Note: the PDK is modified. The flow below ran on ASAP7 with modified .lib files, in which the cells' delays, pin capacitances and power were randomly rescaled. The results are therefore not those of the original ASAP7. The other PDK files (.lef, .gds, wire RC) are unchanged.

`src/rtl/spi_pkg.sv`:
```
// Shared SPI constants and receive-state encoding used by the SPI master/slave pair.
package spi_pkg;

  localparam int SPI_DATA_W = 16;
  localparam int SPI_CNT_W  = 5;

  typedef logic [1:0] rx_state_t;

  localparam logic [1:0] ST_IDLE  = 2'd0;
  localparam logic [1:0] ST_SHIFT = 2'd1;
  localparam logic [1:0] ST_DONE  = 2'd2;

endpackage

```
`src/rtl/spi_edge_det.sv`:
```
// Single-bit edge detector with optional two-flop synchroniser (SPI_RX_SYNC_EN).
// RST_LVL is the idle level of the line; all flops reset to it.
module spi_edge_det #(
  parameter logic RST_LVL = 1'b0
) (
  input  logic clk,
  input  logic reset,
  input  logic din,
  output logic sig_s,
  output logic rise,
  output logic fall
);

`ifdef SPI_RX_SYNC_EN
  logic [1:0] sync_p;

  always_ff @(posedge clk) begin
    if (reset) begin
      sync_p <= {2{RST_LVL}};
    end else begin
      sync_p <= {sync_p[0], din};
    end
  end

  assign sig_s = sync_p[1];
`else
  assign sig_s = din;
`endif

  logic sig_q;

  always_ff @(posedge clk) begin
    if (reset) begin
      sig_q <= RST_LVL;
    end else begin
      sig_q <= sig_s;
    end
  end

  assign rise = sig_s & ~sig_q;
  assign fall = ~sig_s & sig_q;

endmodule

```
`src/rtl/spi_slave_rx.sv`:
```
// SPI receive slave (CPOL=0, MSB first), oversampled in the clk domain.
// Define SPI_RX_SYNC_EN to put two-flop synchronisers on all SPI inputs.
module spi_slave_rx
  import spi_pkg::*;
#(
  parameter int DATA_W = SPI_DATA_W,
  parameter int CNT_W  = SPI_CNT_W
) (
  input  logic              clk,
  input  logic              reset,
  input  logic              spi_cs_l,
  input  logic              spi_sclk,
  input  logic              spi_data,
  output logic [DATA_W-1:0] dataout,
  output logic              data_valid,
  output logic              frame_err,
  output logic [CNT_W-1:0]  bit_cnt
);

  localparam logic [CNT_W-1:0] LAST_BIT = CNT_W'(DATA_W - 1);

  logic              cs_s, cs_rise, cs_fall;
  logic              sclk_rise, sclk_s_unused, sclk_fall_unused;
  logic              data_s;
  logic              primed;
  logic              cs_armed;
  rx_state_t         state;
  logic [DATA_W-1:0] shreg;

  spi_edge_det #(.RST_LVL(1'b1)) u_cs_det (
    .clk   (clk),
    .reset (reset),
    .din   (spi_cs_l),
    .sig_s (cs_s),
    .rise  (cs_rise),
    .fall  (cs_fall)
  );

  spi_edge_det #(.RST_LVL(1'b0)) u_sclk_det (
    .clk   (clk),
    .reset (reset),
    .din   (spi_sclk),
    .sig_s (sclk_s_unused),
    .rise  (sclk_rise),
    .fall  (sclk_fall_unused)
  );

`ifdef SPI_RX_SYNC_EN
  logic [1:0] data_sync;
  logic [1:0] prime_sync;

  // prime_sync marks when the synchronisers hold real samples rather than reset fill
  always_ff @(posedge clk) begin
    if (reset) begin
      data_sync  <= '0;
      prime_sync <= '0;
    end else begin
      data_sync  <= {data_sync[0], spi_data};
      prime_sync <= {prime_sync[0], 1'b1};
    end
  end

  assign data_s = data_sync[1];
  assign primed = prime_sync[1];
`else
  assign data_s = spi_data;
  assign primed = 1'b1;
`endif

  // The cs history resets high, so a cs still low after reset would look like a
  // fall; only accept a fall once cs has genuinely been seen high.
  always_ff @(posedge clk) begin
    if (reset) begin
      cs_armed <= 1'b0;
    end else begin
      cs_armed <= cs_armed | (cs_s & primed);
    end
  end

  always_ff @(posedge clk) begin
    if (reset) begin
      state      <= ST_IDLE;
      shreg      <= '0;
      bit_cnt    <= '0;
      dataout    <= '0;
      data_valid <= 1'b0;
      frame_err  <= 1'b0;
    end else begin
      data_valid <= 1'b0;
      frame_err  <= 1'b0;
      case (state)
        ST_IDLE: begin
          if (cs_fall && cs_armed) begin
            shreg   <= '0;
            bit_cnt <= '0;
            state   <= ST_SHIFT;
          end
        end
        ST_SHIFT: begin
          // cs_rise wins over a coincident sclk_rise: the bit is dropped
          if (cs_rise) begin
            frame_err <= 1'b1;
            state     <= ST_IDLE;
          end else if (sclk_rise && !cs_s) begin
            shreg   <= {shreg[DATA_W-2:0], data_s};
            bit_cnt <= bit_cnt + CNT_W'(1);
            if (bit_cnt == LAST_BIT) begin
              dataout    <= {shreg[DATA_W-2:0], data_s};
              data_valid <= 1'b1;
              state      <= ST_DONE;
            end
          end
        end
        ST_DONE: begin
          if (cs_rise) begin
            state <= ST_IDLE;
          end
        end
        default: state <= ST_IDLE;
      endcase
    end
  end

endmodule
```
`config.mk`:
```
export PLATFORM = asap7
export DESIGN_NAME = spi_slave_rx
export DESIGN_NICKNAME = d
export VERILOG_FILES = /design/src/rtl/spi_pkg.sv /design/src/rtl/spi_edge_det.sv /design/src/rtl/spi_slave_rx.sv
export SDC_FILE = /design/constraint.sdc
export NUM_CORES = 1
export LEC_CHECK = 0
export ABC_AREA = 1
export BUFFER_PORTS_ARGS = -buffer_cell BUFx2_ASAP7_75t_R
export CORE_MARGIN = 2
export CORE_UTILIZATION = 35
export CORNER = TC
export CTS_CLUSTER_SIZE = 20
export DETAILED_ROUTE_END_ITERATION = 16
export PLACE_DENSITY = 0.59
export SLEW_MARGIN = 40
export SYNTH_ARGS = -nofsm -noshare
export SYNTH_HDL_FRONTEND = slang
export SYNTH_SLANG_ARGS = --single-unit
export TC_NLDM_LIB_FILES = /design/modified/asap7sc7p5t_AO_RVT_TT_nldm_211120.lib /design/modified/asap7sc7p5t_INVBUF_RVT_TT_nldm_220122.lib /design/modified/asap7sc7p5t_OA_RVT_TT_nldm_211120.lib /design/modified/asap7sc7p5t_SIMPLE_RVT_TT_nldm_211120.lib /design/modified/asap7sc7p5t_SEQ_RVT_TT_nldm_220123.lib
```
`constraint.sdc`:
```
# times in ps, capacitances in fF
create_clock -name clk -period 523 [get_ports clk]
set_input_delay 52.3 -clock clk [delete_from_list [all_inputs] [get_ports clk]]
set_output_delay 52.3 -clock clk [all_outputs]
set_load 2 [all_outputs]
```
`asap7_excerpts/config.mk`:
```
# Some lines of asap7/config.mk
# The design's config.mk overrides what is set with ?=.
export DONT_USE_CELLS          = *x1p*_ASAP7* *xp*_ASAP7*
export DONT_USE_CELLS          += SDF* ICG*
export MIN_ROUTING_LAYER       ?= M2
export MIN_CLK_ROUTING_LAYER   ?= M4
export MAX_ROUTING_LAYER       ?= M7
```
`asap7_excerpts/tech.lef`:
```
# Some lines of asap7/lef/asap7_tech_1x_201209.lef
LAYER M1
  TYPE ROUTING ;
  DIRECTION VERTICAL ;
  PITCH 0.036 ;
  WIDTH 0.018 ;
END M1
LAYER M2
  TYPE ROUTING ;
  DIRECTION HORIZONTAL ;
  WIDTH 0.018 ;
  PITCH 0.045 0.036 ;
END M2
LAYER M3
  TYPE ROUTING ;
  DIRECTION VERTICAL ;
  PITCH 0.036 ;
  WIDTH 0.018 ;
END M3
LAYER M4
  TYPE ROUTING ;
  DIRECTION HORIZONTAL ;
  PITCH 0.048 ;
  WIDTH 0.024 ;
END M4
LAYER M5
  TYPE ROUTING ;
  DIRECTION VERTICAL ;
  PITCH 0.048 ;
  WIDTH 0.024 ;
END M5
LAYER M6
  TYPE ROUTING ;
  DIRECTION HORIZONTAL ;
  PITCH 0.064 ;
  WIDTH 0.032 ;
END M6
LAYER M7
  TYPE ROUTING ;
  DIRECTION VERTICAL ;
  PITCH 0.064 ;
  WIDTH 0.032 ;
  TYPE ROUTING ;
  DIRECTION VERTICAL ;
END M7
# Some lines of asap7/lef/asap7sc7p5t_28_R_1x_220121a.lef
SITE asap7sc7p5t
  CLASS CORE ;
  SIZE 0.054 BY 0.270 ;
END asap7sc7p5t
```
`asap7_excerpts/setRC.tcl`:
```
# Some lines of asap7/setRC.tcl
# kohm/um and fF/um, for estimates until the routed wires are extracted.
set_layer_rc -layer M2 -resistance 4.62311E-02 -capacitance 1.84542E-01
set_layer_rc -layer M3 -resistance 3.63251E-02 -capacitance 1.53955E-01
set_layer_rc -layer M4 -resistance 2.03083E-02 -capacitance 1.89434E-01
set_layer_rc -layer M5 -resistance 1.93005E-02 -capacitance 1.71593E-01
set_layer_rc -layer M6 -resistance 1.18619E-02 -capacitance 1.76146E-01
set_layer_rc -layer M7 -resistance 1.25311E-02 -capacitance 1.47030E-01
set_wire_rc -signal -resistance 3.23151E-02 -capacitance 1.73323E-01
set_wire_rc -clock -resistance 5.13971E-02 -capacitance 1.44549E-01
```
`asap7_excerpts/modified/cells.lib`:
```
/* modified .lib: these are not the original PDK's values */
/* An excerpt, not the whole library; the values are the modified ones that the flow read. Cells:
   for some kinds of gate, the type with the most instances after synthesis of the first run. Some
   cells of the worst setup path after layout of the first run are included. Some of that path's
   arcs have their delay table, with only the index points near the path's slews and loads. Of an
   arc's conditions, only those that set its delay on the path are kept. The other tables are
   samples, cut to their first index points. All files have the units and conditions of the first.
   Other cells, attributes and tables are omitted. */
/* /design/modified/asap7sc7p5t_AO_RVT_TT_nldm_211120.lib (modified) */
library (asap7sc7p5t_AO_RVT_TT_nldm_211120) {
  delay_model : table_lookup;
  capacitive_load_unit (1,ff);
  leakage_power_unit : "1pW";
  time_unit : "1ps";
  voltage_unit : "1V";
  nom_voltage : 0.7;
  lu_table_template (delay_template_7x7_x1) {
    variable_1 : input_net_transition;
    variable_2 : total_output_net_capacitance;
  }
  cell (AO21x1_ASAP7_75t_R) {
    area : 0.08748;
    leakage_power () {
      value : 95.8531;
    }
    pin (Y) {
      direction : output;
      function : "(A1 * A2) + (B)";
      max_capacitance : 46.08;
      timing () {
        related_pin : "A1";
        timing_sense : positive_unate;
        timing_type : combinational;
        cell_rise (delay_template_7x7_x1) {
          index_1 ("5, 10, 20");
          index_2 ("0.72, 1.44");
          values ( \
            "14.6408, 17.5144", \
            "15.6136, 18.4858", \
            "17.4006, 20.2759" \
          );
        }
      }
    }
    pin (A1) {
      direction : input;
      capacitance : 0.817357;
      rise_capacitance : 0.817357;
      fall_capacitance : 0.804794;
    }
    pin (A2) {
      direction : input;
      capacitance : 0.837929;
      rise_capacitance : 0.837929;
      fall_capacitance : 0.837327;
    }
    pin (B) {
      direction : input;
      capacitance : 0.838983;
      rise_capacitance : 0.82983;
      fall_capacitance : 0.838983;
    }
  }
}
/* /design/modified/asap7sc7p5t_INVBUF_RVT_TT_nldm_220122.lib (modified) */
library (asap7sc7p5t_INVBUF_RVT_TT_nldm_211120) {
  lu_table_template (delay_template_7x7_x1) {
    variable_1 : input_net_transition;
    variable_2 : total_output_net_capacitance;
  }
  cell (BUFx6f_ASAP7_75t_R) {
    area : 0.1458;
    leakage_power () {
      value : 306.954;
    }
    pin (Y) {
      direction : output;
      function : "A";
      max_capacitance : 184.32;
      timing () {
        related_pin : "A";
        timing_sense : positive_unate;
        timing_type : combinational;
        cell_rise (delay_template_7x7_x1) {
          index_1 ("5, 10");
          index_2 ("2.88, 5.76");
          values ( \
            "17.186, 20.0192", \
            "19.2113, 22.0386" \
          );
        }
      }
    }
    pin (A) {
      direction : input;
      capacitance : 1.20287;
      rise_capacitance : 1.20169;
      fall_capacitance : 1.20287;
    }
  }
  cell (INVx1_ASAP7_75t_R) {
    area : 0.04374;
    leakage_power () {
      value : 39.9039;
    }
    pin (Y) {
      direction : output;
      function : "!A";
      max_capacitance : 46.08;
    }
    pin (A) {
      direction : input;
      capacitance : 0.874098;
      rise_capacitance : 0.874098;
      fall_capacitance : 0.873702;
    }
  }
  cell (INVx2_ASAP7_75t_R) {
    area : 0.05832;
    pin (Y) {
      direction : output;
      function : "!A";
      max_capacitance : 92.16;
      timing () {
        related_pin : "A";
        timing_sense : negative_unate;
        timing_type : combinational;
        cell_rise (delay_template_7x7_x1) {
          index_1 ("20, 40");
          index_2 ("1.44, 2.88");
          values ( \
            "7.63878, 10.2252", \
            "10.2595, 13.8576" \
          );
        }
      }
    }
    pin (A) {
      direction : input;
      capacitance : 1.68186;
      rise_capacitance : 1.68186;
      fall_capacitance : 1.68017;
    }
  }
}
/* /design/modified/asap7sc7p5t_OA_RVT_TT_nldm_211120.lib (modified) */
library (asap7sc7p5t_OA_RVT_TT_nldm_211120) {
  lu_table_template (delay_template_7x7_x1) {
    variable_1 : input_net_transition;
    variable_2 : total_output_net_capacitance;
  }
  power_lut_template (power_template_7x7_x1) {
    variable_1 : input_transition_time;
    variable_2 : total_output_net_capacitance;
  }
  cell (OAI21x1_ASAP7_75t_R) {
    area : 0.11664;
    leakage_power () {
      value : 68.6416;
    }
    pin (Y) {
      direction : output;
      function : "(!A1 * !A2) + (!B)";
      max_capacitance : 46.08;
      timing () {
        related_pin : "A2";
        timing_sense : negative_unate;
        timing_type : combinational;
        cell_fall (delay_template_7x7_x1) {
          index_1 ("10, 20");
          index_2 ("0.72, 1.44, 2.88, 5.76");
          values ( \
            "6.77128, 8.33085, 11.4027, 17.4727", \
            "8.22813, 9.98859, 13.2108, 19.2802" \
          );
        }
      }
      internal_power () {
        related_pin : "B";
        when : "(!A1 * A2)";
        rise_power (power_template_7x7_x1) {
          index_1 ("5, 10, 20");
          index_2 ("0.72, 1.44");
          values ( \
            "0.363817, 0.367725", \
            "0.35322, 0.360297", \
            "0.348615, 0.350683" \
          );
        }
      }
    }
    pin (A1) {
      direction : input;
      capacitance : 1.0679;
      rise_capacitance : 1.0679;
      fall_capacitance : 1.05317;
    }
    pin (A2) {
      direction : input;
      capacitance : 0.914397;
      rise_capacitance : 0.914397;
      fall_capacitance : 0.914325;
    }
    pin (B) {
      direction : input;
      capacitance : 1.20066;
      rise_capacitance : 1.19861;
      fall_capacitance : 1.20066;
    }
  }
  cell (OAI22x1_ASAP7_75t_R) {
    area : 0.1458;
    pin (Y) {
      direction : output;
      function : "(!A1 * !A2) + (!B1 * !B2)";
      max_capacitance : 46.08;
      timing () {
        related_pin : "A2";
        timing_sense : negative_unate;
        timing_type : combinational;
        when : "(!A1 * B1 * !B2)";
        cell_rise (delay_template_7x7_x1) {
          index_1 ("40, 80");
          index_2 ("23.04, 46.08");
          values ( \
            "80.5423, 146.585", \
            "90.5819, 155.956" \
          );
        }
      }
    }
    pin (A1) {
      direction : input;
      capacitance : 1.02746;
      rise_capacitance : 1.01205;
      fall_capacitance : 1.02746;
    }
    pin (A2) {
      direction : input;
      capacitance : 1.15987;
      rise_capacitance : 1.15987;
      fall_capacitance : 1.15804;
    }
    pin (B1) {
      direction : input;
      capacitance : 0.939598;
      rise_capacitance : 0.937986;
      fall_capacitance : 0.939598;
    }
    pin (B2) {
      direction : input;
      capacitance : 1.07692;
      rise_capacitance : 1.07692;
      fall_capacitance : 1.06205;
    }
  }
}
/* /design/modified/asap7sc7p5t_SIMPLE_RVT_TT_nldm_211120.lib (modified) */
library (asap7sc7p5t_SIMPLE_RVT_TT_nldm_211120) {
  lu_table_template (delay_template_7x7_x1) {
    variable_1 : input_net_transition;
    variable_2 : total_output_net_capacitance;
  }
  power_lut_template (power_template_7x7_x1) {
    variable_1 : input_transition_time;
    variable_2 : total_output_net_capacitance;
  }
  cell (AND2x2_ASAP7_75t_R) {
    area : 0.08748;
    leakage_power () {
      value : 97.3609;
    }
    pin (Y) {
      direction : output;
      function : "(A * B)";
      max_capacitance : 92.16;
      timing () {
        related_pin : "A";
        timing_sense : positive_unate;
        timing_type : combinational;
        cell_rise (delay_template_7x7_x1) {
          index_1 ("5, 10, 20");
          index_2 ("1.44, 2.88, 5.76");
          values ( \
            "19.033, 22.5426, 28.6403", \
            "20.2194, 23.7184, 29.8396", \
            "22.4805, 25.9736, 32.0792" \
          );
        }
      }
    }
    pin (A) {
      direction : input;
      capacitance : 0.594491;
      rise_capacitance : 0.594491;
      fall_capacitance : 0.578227;
    }
    pin (B) {
      direction : input;
      capacitance : 0.647376;
      rise_capacitance : 0.647011;
      fall_capacitance : 0.647376;
    }
  }
  cell (NAND2x1_ASAP7_75t_R) {
    area : 0.08748;
    leakage_power () {
      value : 49.2672;
    }
    pin (Y) {
      direction : output;
      function : "(!A) + (!B)";
      max_capacitance : 46.08;
    }
    pin (A) {
      direction : input;
      capacitance : 1.20802;
      rise_capacitance : 1.20802;
      fall_capacitance : 1.16384;
    }
    pin (B) {
      direction : input;
      capacitance : 1.2082;
      rise_capacitance : 1.20639;
      fall_capacitance : 1.2082;
    }
  }
  cell (NAND2x2_ASAP7_75t_R) {
    area : 0.1458;
    pin (Y) {
      direction : output;
      function : "(!A) + (!B)";
      max_capacitance : 92.16;
      timing () {
        related_pin : "A";
        timing_sense : negative_unate;
        timing_type : combinational;
        cell_fall (delay_template_7x7_x1) {
          index_1 ("40, 80, 160");
          index_2 ("5.76, 11.52, 23.04");
          values ( \
            "18.2447, 26.0256, 40.1964", \
            "22.9991, 32.3541, 48.1664", \
            "29.1123, 41.5254, 60.7089" \
          );
        }
      }
    }
    pin (A) {
      direction : input;
      capacitance : 2.3449;
      rise_capacitance : 2.3449;
      fall_capacitance : 2.254;
    }
    pin (B) {
      direction : input;
      capacitance : 2.48821;
      rise_capacitance : 2.48653;
      fall_capacitance : 2.48821;
    }
  }
  cell (NOR2x1_ASAP7_75t_R) {
    area : 0.08748;
    leakage_power () {
      value : 45.9552;
    }
    pin (Y) {
      direction : output;
      function : "(!A * !B)";
      max_capacitance : 46.08;
      timing () {
        related_pin : "B";
        timing_sense : negative_unate;
        timing_type : combinational;
        cell_rise (delay_template_7x7_x1) {
          index_1 ("20, 40");
          index_2 ("0.72, 1.44, 2.88");
          values ( \
            "11.4184, 14.7174, 20.1094", \
            "14.5783, 18.9849, 25.9104" \
          );
        }
      }
      internal_power () {
        related_pin : "B";
        rise_power (power_template_7x7_x1) {
          index_1 ("5, 10, 20");
          index_2 ("0.72, 1.44, 2.88");
          values ( \
            "0.278259, 0.283712, 0.287631", \
            "0.269437, 0.277828, 0.280156", \
            "0.26338, 0.267851, 0.272819" \
          );
        }
      }
    }
    pin (A) {
      direction : input;
      capacitance : 1.01137;
      rise_capacitance : 0.97338;
      fall_capacitance : 1.01137;
    }
    pin (B) {
      direction : input;
      capacitance : 1.02735;
      rise_capacitance : 1.02735;
      fall_capacitance : 1.02486;
    }
  }
  cell (OR3x1_ASAP7_75t_R) {
    area : 0.08748;
    leakage_power () {
      value : 74.0899;
    }
    pin (Y) {
      direction : output;
      function : "(A) + (B) + (C)";
      max_capacitance : 46.08;
      timing () {
        related_pin : "A";
        timing_sense : positive_unate;
        timing_type : combinational;
        cell_rise (delay_template_7x7_x1) {
          index_1 ("5, 10, 20");
          index_2 ("0.72, 1.44, 2.88");
          values ( \
            "9.31329, 11.4555, 15.5265", \
            "10.4863, 12.6244, 16.7019", \
            "12.4988, 14.6421, 18.724" \
          );
        }
      }
    }
    pin (A) {
      direction : input;
      capacitance : 0.66249;
      rise_capacitance : 0.66249;
      fall_capacitance : 0.660141;
    }
    pin (B) {
      direction : input;
      capacitance : 0.619429;
      rise_capacitance : 0.606752;
      fall_capacitance : 0.619429;
    }
    pin (C) {
      direction : input;
      capacitance : 0.61975;
      rise_capacitance : 0.60589;
      fall_capacitance : 0.61975;
    }
  }
}
/* /design/modified/asap7sc7p5t_SEQ_RVT_TT_nldm_220123.lib (modified) */
library (asap7sc7p5t_SEQ_RVT_TT_nldm_220123) {
  lu_table_template (delay_template_7x7) {
    variable_1 : input_net_transition;
    variable_2 : total_output_net_capacitance;
  }
  power_lut_template (passive_power_template_7x1) {
    variable_1 : input_transition_time;
  }
  cell (DFFHQNx1_ASAP7_75t_R) {
    area : 0.2916;
    leakage_power () {
      value : 227.44;
    }
    pin (QN) {
      direction : output;
      function : "IQN";
      max_capacitance : 46.08;
      timing () {
        related_pin : "CLK";
        timing_sense : non_unate;
        timing_type : rising_edge;
        cell_rise (delay_template_7x7) {
          index_1 ("40, 80, 160");
          index_2 ("2.88, 5.76");
          values ( \
            "64.4877, 76.7261", \
            "71.3259, 83.5684", \
            "80.6385, 92.8869" \
          );
        }
      }
    }
    pin (CLK) {
      direction : input;
      capacitance : 0.469989;
      rise_capacitance : 0.469722;
      fall_capacitance : 0.469989;
      internal_power () {
        when : "(!D * !QN)";
        fall_power (passive_power_template_7x1) {
          index_1 ("5, 10");
          values ( \
            "1.02717, 1.02102" \
          );
        }
      }
    }
    pin (D) {
      direction : input;
      capacitance : 0.553234;
      rise_capacitance : 0.553234;
      fall_capacitance : 0.550149;
    }
    ff (IQN,IQNN) {
      clocked_on : "CLK";
      next_state : "!D";
    }
  }
}
```
# results with the modified .lib
; After elaboration in Yosys (flattened, before gate mapping)
; Cells that the tools add are included.
[op_classes]
n_bitwise = 10
n_reduce_logical = 10
mux = 16
n_eq_ne = 9
n_addsub = 1
[ops]
columns = operator, count
row1 = $mux W15, 3
row2 = $pmux W15 S2, 1
row3 = $mux W5, 3
row4 = $reduce_and A4 Y1, 3
row5 = $mux W2, 5
row6 = $pmux W5 S2, 1
row7 = $ne A2 B2 Y1 const B, 4
row8 = $ne A3 B3 Y1 const B, 2
row9 = $not A1 Y1, 6
row10 = $pmux W2 S3, 1
row11 = $add A5 B1 Y5 const B, 1
row12 = $eq A5 B4 Y1 const B, 1
row13 = $reduce_or A4 Y1, 1
row14 = $and A1 B1 Y1, 3
row15 = $eq A2 B1 Y1 const B, 1
row16 = $eq A2 B2 Y1 const B, 1
row17 = $logic_and A1 B1 Y1, 2
row18 = $logic_not A2 Y1, 1
row19 = $mux W1, 2
row20 = $reduce_bool A2 Y1, 1
row21 = $reduce_or A2 Y1, 1
row22 = $logic_not A1 Y1, 1
row23 = $or A1 B1 Y1, 1
[word_totals]
regBits = 43
in_bits = 5
elab_cells = 55

; Depth between registers and ports, before layout
; Gate-level depths: netlist of the first run.
[logic_depth]
ltp_word = 6
ltp_mapped = 9

; By module
; Synthesis of the first run repeated with hierarchy kept, for this count alone.
[hier_totals]
cells_unflattened = 306
hier_area_um2 = 36.960
[modules_own_cells]
columns = mod, cells_each, area_per_inst_um2, n_inst, seq_area_each_um2
row1 = spi_slave_rx, 293, 35.502, 1, 11.956
row2 = spi_edge_det (u_sclk_det), 7, 0.773, 1, 0.292
row3 = spi_edge_det (u_cs_det), 6, 0.685, 1, 0.292

; Worst setup path before layout of the first run
; Ideal clock, no wire load.
[synth_timing]
path_kind = reg2reg
start = register state[1]
end = register dataout[14]
t_arrival_ps = 186.1
required_ps = 504.1
period_less_slack_ps = 205.0
setup_slack_ps = 318.0
path_stages_with_launch = 7
setup_ps = 18.9
path_cell_list = DFFHQNx1 > NAND2x2 > OR3x2 > BUFx12f > BUFx12f > OR4x1 > OAI21x1
[synth_via]
elab_chain_cells = 2
[synth_lines]
columns = element, line
row1 = start: declaration, spi_slave_rx.sv:27  ; rx_state_t state;
row2 = start signal: assignment, spi_slave_rx.sv:82  ; state <= ST_IDLE;
row3 = start signal: assignment, spi_slave_rx.sv:96  ; state <= ST_SHIFT;
row4 = start signal: assignment, spi_slave_rx.sv:103  ; state <= ST_IDLE;
row5 = $eq A2 B1 Y1, spi_slave_rx.sv:91  ; case (state)
row6 = $reduce_and A4 Y1 (no source line), -
row7 = end signal: assignment, spi_slave_rx.sv:108  ; dataout <= {shreg[DATA_W-2:0], data_s};
row8 = end: declaration, spi_slave_rx.sv:14  ; output logic [DATA_W-1:0] dataout,
; Every way passes these cells.
; A chain may end at the register's enable or synchronous reset.

; Worst setup path after layout of the first run
[layout_timing]
start = register state[1]
end = register bit_cnt[3]
[layout_via]
elab_chain_cells = 3
word_cells_on_any_way = 8
cone_classes = eq/ne: 4 / mux: 1 / reduce/logical: 3
[layout_lines]
columns = element, line
row1 = $eq A2 B1 Y1 / $logic_not A2 Y1 (equally long branches), spi_slave_rx.sv:91
row2 = $ne A2 B2 Y1 (no source line) / $reduce_bool A2 Y1 (equally long branches), -
row3 = $reduce_and A4 Y1 (no source line), -
row4 = end signal: assignment, spi_slave_rx.sv:106  ; bit_cnt <= bit_cnt + CNT_W'(1);
row5 = end: declaration, spi_slave_rx.sv:17  ; output logic [CNT_W-1:0] bit_cnt
; Parallel ways exist; a longest one is shown, timed or not.

; Cells and area after synthesis of the first run, for the excerpt's cell types
[synth_cells_by_type]
columns = cell, count, total_area_um2
row1 = INVx1, 53, 2.318
row2 = OAI21x1, 51, 5.949
row3 = DFFHQNx1, 43, 12.539
row4 = NOR2x1, 34, 2.974
row5 = INVx2, 20, 1.166
row6 = NAND2x1, 15, 1.312
row7 = OR3x1, 10, 0.875
row8 = BUFx6f, 6, 0.875
row9 = OAI22x1, 4, 0.583
row10 = AO21x1, 3, 0.262
row11 = NAND2x2, 2, 0.292
row12 = AND2x2, 1, 0.087
row13 = types not in the excerpt (13), 32, 4.607
row14 = all cells, 274, 33.840

; Cell delays on the worst setup path of the routed design of the first run
; With extracted wires. A load is pins plus wire; the timer also models wire resistance, so a delay can differ from the table's value at that load.
[layout_launch]
path_kind = reg2reg
launch_clk_at_ps = 66.9
[layout_path_arcs]
columns = cell, arc, edge_in_out, input_wire_delay_ps, in_slew_ps, fanout, load_fF, cell_delay_ps, out_arrival_ps
row1 = DFFHQNx1, CLK -> QN, rise -> rise, 0.0, 49.3, 4, 5.58, 77.3, 144.2
row2 = NAND2x2, A -> Y, rise -> fall, 0.4, 56.0, 13, 12.37, 28.4, 173.1
row3 = OAI22x1, A2 -> Y, fall -> rise, 2.0, 42.8, 21, 25.97, 84.8, 259.9
row4 = INVx1, A -> Y, rise -> fall, 6.0, 185.2, 1, 1.09, 19.4, 285.3
row5 = NOR2x1, B -> Y, fall -> rise, 0.0, 25.3, 1, 1.01, 13.7, 299.0
row6 = OAI21x1, A2 -> Y, rise -> fall, 0.1, 16.2, 1, 1.69, 9.9, 309.0
row7 = INVx2, A -> Y, fall -> rise, 0.1, 29.5, 1, 0.61, 7.1, 316.2
[layout_path_end]
t_arrival_ps = 316.2
required_ps = 579.4
setup_slack_ps = 263.1

# results with the modified .lib
==> results of run 1 <==
-- state kept, by name, indices dropped and copies added (netlist names) --
signal / cells
u_sclk_det.sig_q: 1
cs_armed: 1
frame_err: 1
dataout: 16
u_cs_det.sig_q: 1
data_valid: 1
bit_cnt: 5
shreg: 15
state: 2
-- cells by family after synthesis --
family	Yosys count
buffers and inverters	88
DFF	43
AOI/OAI and AO/OA	60
and+or+nand+nor	83
-- through the flow --
step | hold WS (ps) | setup slack [ps]
detailed placement | 45.89 | 255.9
floorplan | 44.67 | 318.0
global placement | 45.86 | 259.6
global route | 4.759 | 254.7
CTS | 8.194 | 261.8
finish | 9.178 | 263.1
-- critical path: stages (launching register included) --
cell      delay, ps
DFFHQNx1         77
NAND2x2          28
OAI22x1          85
INVx1            19
NOR2x1           14
OAI21x1          10
INVx2             7
-- power by group --
group	switching, uW	internal [uW]	leakage [uW]	total, uW
clock	34.4	49.2	0.000873	83.6
combinational	9.27	2.98	0.0136	12.3
sequential	0.875	173	0.00933	174
-- synth_stat cells, drive strengths merged --
master	instances	area, um^2
NAND2	17	1.604
NOR3	6	0.9623
BUF	14	2.304
OR3	11	0.9769
OR2	4	0.3499
AOI21	1	0.1166
NOR2	36	3.266
DFFHQN	43	12.54
AO21	3	0.2624
AND3	1	0.08748
NAND3	2	0.5832
OA21	1	0.1021
INV	74	3.558
OAI22	4	0.5832
AND2	1	0.08748
OAI21	51	5.949
OR4	5	0.5103
-- layer usage --
metal	wire length (um)	GRT usage
M2	231	0.08288
M3	247	0.06438
M4	31	0.01367
M5	18	0.01357
M6	0	0
M7	0	0
-- layout make-up --
class / instances / area (um^2)
Inverter: 74 / 3.558
Fill cell: 481 / 55.90
Multi-Input combinational cell: 143 / 15.44
Clock buffer: 6 / 0.8019
Timing Repair Buffer: 27 / 1.968
Tap cell: 70 / 2.041
Sequential cell: 43 / 12.54
Clock inverter: 2 / 0.1166
-- worst min-delay path by stage --
stage / endpoint / slack [ps] / cells past startpoint
2_1_floorplan: dataout[3]$_SDFFE_PP0P_ / 45 / 1
3_3_place_gp: dataout[8]$_SDFFE_PP0P_ / 46 / 1
3_5_place_dp: dataout[5]$_SDFFE_PP0P_ / 46 / 1
4_1_cts: u_cs_det.sig_q$_SDFF_PP1_ / 8 / 3
5_1_grt: u_cs_det.sig_q$_SDFF_PP1_ / 5 / 3
6_report: u_cs_det.sig_q$_SDFF_PP1_ / 9 / 3
==> summary.md, run 1 <==
| Metric | Value |
|---|---|
| Worst Setup EP | `bit_cnt[3]$_SDFFE_PP0P_` |
| Worst-Margin Slew | `186.8 ps` |
| Worst reg2reg endpoint | `bit_cnt[3]$_SDFFE_PP0P_` |
| Final setup violation count | `0` |
| Most common cell after layout, fill and taps aside | `INVx1` |
| Pins Over Slew Limit | `0` |
| Origin of the worst setup path | `state[1]$_SDFFE_PP0P_` |
| Largest net degree at the start of global routing | `36` |
| Vias/cell | `5.389` |
| Clock slew at reported path FFs | `49 ps` |
| Main combinational cell family by area after synthesis | `simple AND/OR/NAND/NOR gates` |
| Post-route clock period utilization | `0.4969` |
| Post-synthesis adder-cell area fraction | `0` |
| Cts bufs inserted | `5` |
| Peak supply drop | `1.918 mV` |
| Hold Crit Start | `spi_cs_l` |
| Max Cap Violations | `0` |
| Worst r2r path cells | `6` |
| Dpl cells | `357` |
| Simple-gate portion of the synthesized area | `0.2490` |
| Tot GR Track Use | `0.03563` |
| Input/output buffers | `27` |
| # clock sinks | `43` |
| Final TNS setup | `0 ps` |
| Clock skew | `6.757 ps` |
| Max Clock Freq | `3848 MHz` |
| Cells after synthesis | `274` |
| Compound-cell area share of the yosys netlist | `0.2072` |
| H-Tree Depth | `2` |
| Seq cells post-synth | `43` |
| Worst R2R Start | `state[1]$_SDFFE_PP0P_` |
| Die extent in x | `13.83 um` |
| Worst Path Required | `579 ps` |
| Design area | `36.46 um^2` |
| Unrepaired setup endpoints after global routing | `false` |
| First-pass DRT Iterations | `2` |
| Static leakage | `0.02381 uW` |
| # DRC | `0` |
| Cell Area, Synth | `33.84 um^2` |
| Netlist cell types | `25` |
| Crit Path Category | `reg2reg` |
| Post-CTS Hold Fix Bufs | `0` |
| Post-route ant nets | `0` |
| Maximum clock path buffer count | `2` |
| Crit path DAT | `316 ps` |
| Min Tclk post-route | `259.9 ps` |
| Synthesized Nets | `279` |
| CP Launch Type | `register` |
| Synth warn | `1` |
| Site row count | `35` |
| Die H | `13.83 um` |
| Total power draw | `270.1 uW` |
| WL final | `528 um` |
| Gp weighted congestion | `0.5178` |
| Power per Cell Area | `7407 nW/um^2` |
| Status | `completed` |
| Initial core utilization | `0.3664` |
| Hold Fails Final Rpt | `0` |
| Crit-path max FO | `21` |
| Final net count | `299` |
| Avg Synthesized Cell Area | `0.1235 um^2` |
| Area of the core | `92.36 um^2` |
| Vias | `1,967` |
| Detailed Route Iter0 Violations | `37` |
| CTS tree | `done` |
| Cts repair resizes | `0` |
| Die ar. | `191.3 um^2` |
| Layout cell share with drive strength beyond 1 | `0.2339` |
| Worst setup EP type | `register` |
| DP Wirelength | `393.3 um` |
| Post-route insts no fill | `365` |
| Xor and xnor fraction of the mapped netlist area | `0` |
| Grt total ovfl | `0` |
| Global-route wire length before repair | `901 um` |
| Clock root buffer master | `BUFx2` |
| Count of boundary I/O pins | `28` |
| Seq/Total Area, Yosys | `0.3705` |
| Hold Crit Class | `in2reg` |
| Clock Latency Late Sink | `67 ps` |
| Post-CTS Setup Inserts | `0` |
| Most frequent cells in the layout | `INVx1 (53), OAI21x1 (51), DFFHQNx1 (43)` |
| Antenna Cells | `0` |
| Wire per inst | `1.447 um` |
| Placed cell area | `35.55 um^2` |
| Relative slew slack | `0.4162` |
| R2R Setup Slk | `263 ps` |
| Fin util | `0.3948` |
| Vias in the first global route | `1,868` |
| Area grow syn2layout | `7.756%` |
Power figures use the tool's default switching activity.
==> run 2: changes to the inputs <==
==> constraint.sdc (replaced) <==
# times in ps, capacitances in fF
create_clock -name clk -period 240 [get_ports clk]
set_input_delay 24 -clock clk [delete_from_list [all_inputs] [get_ports clk]]
set_output_delay 24 -clock clk [all_outputs]
set_load 2 [all_outputs]
# results with the modified .lib
==> summary.md, run 2 (synthesis results as in run 1) <==
| Metric | Value |
|---|---|
| Status | `completed (unchanged)` |
| Worst-Margin Slew | `114.2 ps (was 186.8 ps)` |
| Die extent in x | `13.83 um (unchanged)` |
| Max reg flops | `16 (unchanged)` |
| Worst setup EP type | `primary output (was register)` |
| Initial core utilization | `0.3664 (unchanged)` |
| Global-route wire length before repair | `902 um (was 901 um)` |
| Antenna Cells | `0 (unchanged)` |
| Crit-path max FO | `5 (was 21)` |
| Gp weighted congestion | `0.5062 (was 0.5178)` |
| Max Clock Freq | `4386 MHz` |
| Multi-input gate area | `15.44 um^2 (unchanged)` |
| Tot GR Track Use | `0.03563 (about the same)` |
| Pins Over Slew Limit | `0 (unchanged)` |
| Final setup violation count | `0 (unchanged)` |
| Fin util | `0.4079 (was 0.3948)` |
| Power per Cell Area | `14,710 nW/um^2 (was 7407 nW/um^2)` |
| Detailed Route Iter0 Violations | `33 (was 37)` |
| Post-route clock period utilization | `0.9499` |
| DP Wirelength | `407.9 um (was 393.3 um)` |
| Cts repair resizes | `0 (unchanged)` |
| Dpl cells | `367 (was 357)` |
| Relative slew slack | `0.6432 (was 0.4162)` |
| Vias | `2,008 (was 1,967)` |
| Peak supply drop | `4.106 mV (was 1.918 mV)` |
| Site row count | `35 (unchanged)` |
| Most frequent cells in the layout | `INVx1 (53), OAI21x1 (51), DFFHQNx1 (43) (unchanged)` |
| Unrepaired setup endpoints after global routing | `false (unchanged)` |
| Crit path DAT | `204 ps (was 316 ps)` |
| Vias in the first global route | `1,942 (was 1,868)` |
| Crit Path Category | `reg2out (was reg2reg)` |
| Post-route ant nets | `0 (unchanged)` |
| Maximum clock path buffer count | `2 (unchanged)` |
| Hold Crit Class | `in2reg (unchanged)` |
| Cts bufs inserted | `5 (unchanged)` |
| Die ar. | `191.3 um^2 (unchanged)` |
| Final TNS setup | `0 ps (unchanged)` |
| Most common cell after layout, fill and taps aside | `INVx1 (unchanged)` |
| Die H | `13.83 um (unchanged)` |
| Grt total ovfl | `0 (unchanged)` |
| Post-route insts no fill | `380 (was 365)` |
| CP Launch Type | `register (unchanged)` |
| Place WS | `26.81 ps (was 255.9 ps)` |
| Total power draw | `554.1 uW (was 270.1 uW)` |
| Area of the core | `92.36 um^2 (unchanged)` |
| Hold Fails Final Rpt | `0 (unchanged)` |
| Static leakage | `0.02547 uW (was 0.02381 uW)` |
| Wire per inst | `1.421 um (was 1.447 um)` |
| Clock root buffer master | `BUFx2 (unchanged)` |
| Clock skew | `6.801 ps (was 6.757 ps)` |
| # DRC | `0 (unchanged)` |
| Clock Latency Late Sink | `67 ps (about the same)` |
| # clock sinks | `43 (unchanged)` |
| Min Tclk post-route | `228.0 ps` |
| Largest net degree at the start of global routing | `23 (was 36)` |
| Final worst setup slack | `12.02 ps (was 263.1 ps)` |
| Count of boundary I/O pins | `28 (unchanged)` |
| Input/output buffers | `27 (unchanged)` |
| Max Cap Violations | `0 (unchanged)` |
| Top reg by flops | `dataout (unchanged)` |
| H-Tree Depth | `2 (unchanged)` |
| Layout filler cell count | `468 (was 481)` |
| Top Registers | `dataout: 16 flops, shreg: 15 flops, bit_cnt: 5 flops (unchanged)` |
| Area grow syn2layout | `11.33% (was 7.756%)` |
| WL final | `540 um (was 528 um)` |
| Vias/cell | `5.284 (was 5.389)` |
| CTS tree | `done (unchanged)` |
| Worst Path Required | `216 ps (was 579 ps)` |
| Layout cell share with drive strength beyond 1 | `0.2710 (was 0.2339)` |
| Register area | `12.54 um^2 (unchanged)` |
| Clock slew at reported path FFs | `49 ps (about the same)` |
| Final net count | `314 (was 299)` |
| First-pass DRT Iterations | `3 (was 2)` |
run 2: worst paths after layout:
| kind | startpoint | to | slack [ps] | cells after the start |
|---|---|---|---|---|
| setup reg to reg | state[1]$_SDFFE_PP0P_ | shreg[12]$_SDFFE_PP0P_ | 14 | 6 |
| hold reg to reg | dataout[4]$_SDFFE_PP0P_ | dataout[4]$_SDFFE_PP0P_ | 43 | 1 |
| hold / removal | reset | u_cs_det.sig_q$_SDFF_PP1_ | 1 | 3 |
| setup / recovery | bit_cnt[1]$_SDFFE_PP0P_ | bit_cnt[1] | 12 | 3 |
run 2: final cells by class:
class / instances / area share
clock buffer: 6 / 0.01509
multi-input combinational: 143 / 0.4098
tap: 70 / 0.05418
clock inverter: 2 / 0.003483
timing repair buffer: 42 / 0.09017
inverter: 74 / 0.09443
sequential: 43 / 0.3328
run 2: stage by stage:
step / instance area, um^2 / hold WS [ps]
after global routing: 37.67 / 0.09652
after floorplan: 33.84 / 25.86
after CTS: 37.60 / 0.2046
after global placement: 36.60 / 45.67
after detailed placement: 36.60 / 45.95
final: 37.67 / 1.269
run 2: critical path, cell delays in order, from the launching register on:
cell      delay (ps)
DFFHQNx1          65
BUFx3             36
INVx1             11
BUFx2             26
run 2: routing by layer:
layer | track usage | part of all wire | vias up | routed length (um)
M3 | 0.06904 | 0.48 | 65 | 260
M4 | 0.01285 | 0.054 | 19 | 29
M5 | 0.01232 | 0.028 | 0 | 15
M7 | 0 | 0 | - | 0
M2 | 0.07927 | 0.44 | 1028 | 235
M1 | - | - | 896 | -
M6 | 0 | 0 | 0 | 0
run 2: what timing repair did:
action / in CTS / in global routing
hold buffers: 3 / 1
endpoints found under the setup margin: 1 / 0
setup buffers: 1 / 0
hold endpoints to repair: 5 / 1
run 2: report_power, final:
| part | switching, uW | internal, uW |
|---|---|---|
| Sequential | 1.67 | 378 |
| Combinational | 21.5 | 12.4 |
| Clock | 72.8 | 68.1 |
==> run 3: changes to the inputs <==
--- a/config.mk
+++ b/config.mk
@@ -8,11 +8,11 @@
 export ABC_AREA = 1
 export BUFFER_PORTS_ARGS = -buffer_cell BUFx2_ASAP7_75t_R
 export CORE_MARGIN = 2
-export CORE_UTILIZATION = 35
+export CORE_UTILIZATION = 53
 export CORNER = TC
 export CTS_CLUSTER_SIZE = 20
 export DETAILED_ROUTE_END_ITERATION = 16
-export PLACE_DENSITY = 0.59
+export PLACE_DENSITY = 0.8
 export SLEW_MARGIN = 40
 export SYNTH_ARGS = -nofsm -noshare
 export SYNTH_HDL_FRONTEND = slang
# results with the modified .lib
==> summary.md, run 3 (synthesis results as in run 1) <==
| Metric | Value |
|---|---|
| Die extent in x | `11.99 um (was 13.83 um)` |
| Clock skew | `6.597 ps (was 6.801 ps)` |
| Layout cell share with drive strength beyond 1 | `0.2599 (was 0.2710)` |
| Vias in the first global route | `1,938 (was 1,942)` |
| WL final | `514 um (was 540 um)` |
| Crit path DAT | `200 ps (was 204 ps)` |
| Area of the core | `62.15 um^2 (was 92.36 um^2)` |
| Worst reg2reg endpoint | `dataout[12]$_SDFFE_PP0P_ (was shreg[12]$_SDFFE_PP0P_)` |
| Peak supply drop | `3.433 mV (was 4.106 mV)` |
| Max Cap Violations | `0 (unchanged)` |
| Pins Over Slew Limit | `0 (unchanged)` |
| Die H | `11.99 um (was 13.83 um)` |
| CTS tree | `done (unchanged)` |
| Static leakage | `0.02445 uW (was 0.02547 uW)` |
| Count of boundary I/O pins | `28 (unchanged)` |
| Most frequent cells in the layout | `INVx1 (53), OAI21x1 (51), DFFHQNx1 (42) (was INVx1 (53), OAI21x1 (51), DFFHQNx1 (43))` |
| Relative slew slack | `0.6589 (was 0.6432)` |
| Wire per inst | `1.420 um (was 1.421 um)` |
| Die ar. | `143.8 um^2 (was 191.3 um^2)` |
| Layout filler cell count | `345 (was 468)` |
| CP Launch Type | `register (unchanged)` |
| Min Tclk post-route | `223.9 ps (was 228.0 ps)` |
| Vias/cell | `5.655 (was 5.284)` |
| Fin util | `0.5895 (was 0.4079)` |
| Hold_ws | `5.048 ps (was 1.269 ps)` |
| Hold Crit Start | `spi_cs_l (was reset)` |
| Grt total ovfl | `0 (unchanged)` |
| Hold Fails Final Rpt | `0 (unchanged)` |
| Detailed Route Iter0 Violations | `26 (was 33)` |
| Final net count | `309 (was 314)` |
| First-pass DRT Iterations | `2 (was 3)` |
| Final setup violation count | `0 (unchanged)` |
| # clock sinks | `43 (unchanged)` |
| Worst R2R Start | `state[1]$_SDFFE_PP0P_ (unchanged)` |
| Worst r2r path cells | `6 (unchanged)` |
| Top reg by flops | `dataout (unchanged)` |
| Crit-path max FO | `5 (unchanged)` |
| Crit Path Category | `reg2out (unchanged)` |
| # DRC | `0 (unchanged)` |
| Unrepaired setup endpoints after global routing | `false (unchanged)` |
| Power per Cell Area | `14,220 nW/um^2 (was 14,710 nW/um^2)` |
| Area grow syn2layout | `8.273% (was 11.33%)` |
| Site row count | `29 (was 35)` |
| Max reg flops | `16 (unchanged)` |
| Clock slew at reported path FFs | `44 ps (was 49 ps)` |
| Tot GR Track Use | `0.04503 (was 0.03563)` |
| Hold Crit Class | `in2reg (unchanged)` |
| R2R Setup Slk | `18 ps (was 14 ps)` |
| Largest net degree at the start of global routing | `29 (was 23)` |
| Origin of the worst setup path | `bit_cnt[1]$_SDFFE_PP0P_ (unchanged)` |
| Vias | `2,047 (was 2,008)` |
| Gp weighted congestion | `0.5383 (was 0.5062)` |
| Initial core utilization | `0.5444 (was 0.3664)` |
| Global-route wire length before repair | `878 um (was 902 um)` |
| Total power draw | `521.1 uW (was 554.1 uW)` |
| Worst-Margin Slew | `109.2 ps (was 114.2 ps)` |
| Cts bufs inserted | `5 (unchanged)` |
| Most common cell after layout, fill and taps aside | `INVx1 (unchanged)` |
| Maximum clock path buffer count | `2 (unchanged)` |
| DP Wirelength | `381.8 um (was 407.9 um)` |
| H-Tree Depth | `2 (unchanged)` |
| Post-route clock period utilization | `0.9328 (was 0.9499)` |
| Clock Latency Late Sink | `64 ps (was 67 ps)` |
| Final worst setup slack | `16.14 ps (was 12.02 ps)` |
| Final TNS setup | `0 ps (unchanged)` |
| Worst setup EP type | `primary output (unchanged)` |
| Status | `completed (unchanged)` |
| Antenna Cells | `0 (unchanged)` |
| Worst Setup EP | `bit_cnt[1] (unchanged)` |
| Place WS | `21.49 ps (was 26.81 ps)` |
| Max Clock Freq | `4467 MHz (was 4386 MHz)` |
| Top Registers | `dataout: 16 flops, shreg: 15 flops, bit_cnt: 5 flops (unchanged)` |
| Post-CTS Setup Inserts | `0 (was 1)` |
| Input/output buffers | `27 (unchanged)` |
| Post-route ant nets | `0 (unchanged)` |
| Worst Path Required | `216 ps (about the same)` |
| Clock root buffer master | `BUFx2 (unchanged)` |
[run 3: power breakdown]
part | internal [uW] | switching, uW
registers | 378 | 1.88
logic | 11.0 | 21.2
clock network | 43.7 | 65.4
total | 433 | 88.5
[run 3: metal layers]
| metal | routed length [um] | track usage | vias to the layer above |
|---|---|---|---|
| M1 | - | - | 884 |
| M2 | 222 | 0.1011 | 1068 |
| M3 | 249 | 0.08888 | 76 |
| M4 | 29 | 0.01457 | 19 |
| M5 | 13 | 0.01330 | 0 |
| M6 | 0 | 0 | 0 |
| M7 | 0 | 0 | - |
[run 3: final cells by class]
class	count	area, um^2	area share
flip-flops and latches	43	12.55	0.3426
repair buffers	37	2.901	0.07919
clock buffers	6	0.4374	0.01194
well taps	58	1.691	0.04616
clock inverters	1	0.05832	0.001592
inverters	74	3.558	0.09710
multi-input cells	143	15.44	0.4214
[run 3: timing repair]
action                     CTS  global route
hold endpoints to repair    10             0
gates resized for setup      0             1
hold buffers                 4             0
setup endpoints to repair    0             1
[run 3: worst min-delay path by stage]
stage	endpoint	slack (ps)	depth (start not counted)
6_report	u_cs_det.sig_q$_SDFF_PP1_	5	4
3_3_place_gp	dataout[4]$_SDFFE_PP0P_	46	1
3_5_place_dp	dataout[6]$_SDFFE_PP0P_	46	1
2_1_floorplan	u_cs_det.sig_q$_SDFF_PP1_	26	2
5_1_grt	u_cs_det.sig_q$_SDFF_PP1_	2	4
4_1_cts	u_cs_det.sig_q$_SDFF_PP1_	4	4
[run 3: critical path, stage by stage, from the launching register on]
cell and delay, ps:
DFFHQNx1 64, BUFx3 35, INVx1 11, BUFx2 26
[run 3: through the flow]
step           cell area [um^2]  cells
2_1_floorplan             33.84    274
3_3_place_gp              35.93    352
4_1_cts                   36.71    363
3_5_place_dp              35.93    352
5_1_grt                   36.64    362
6_report                  36.64    362
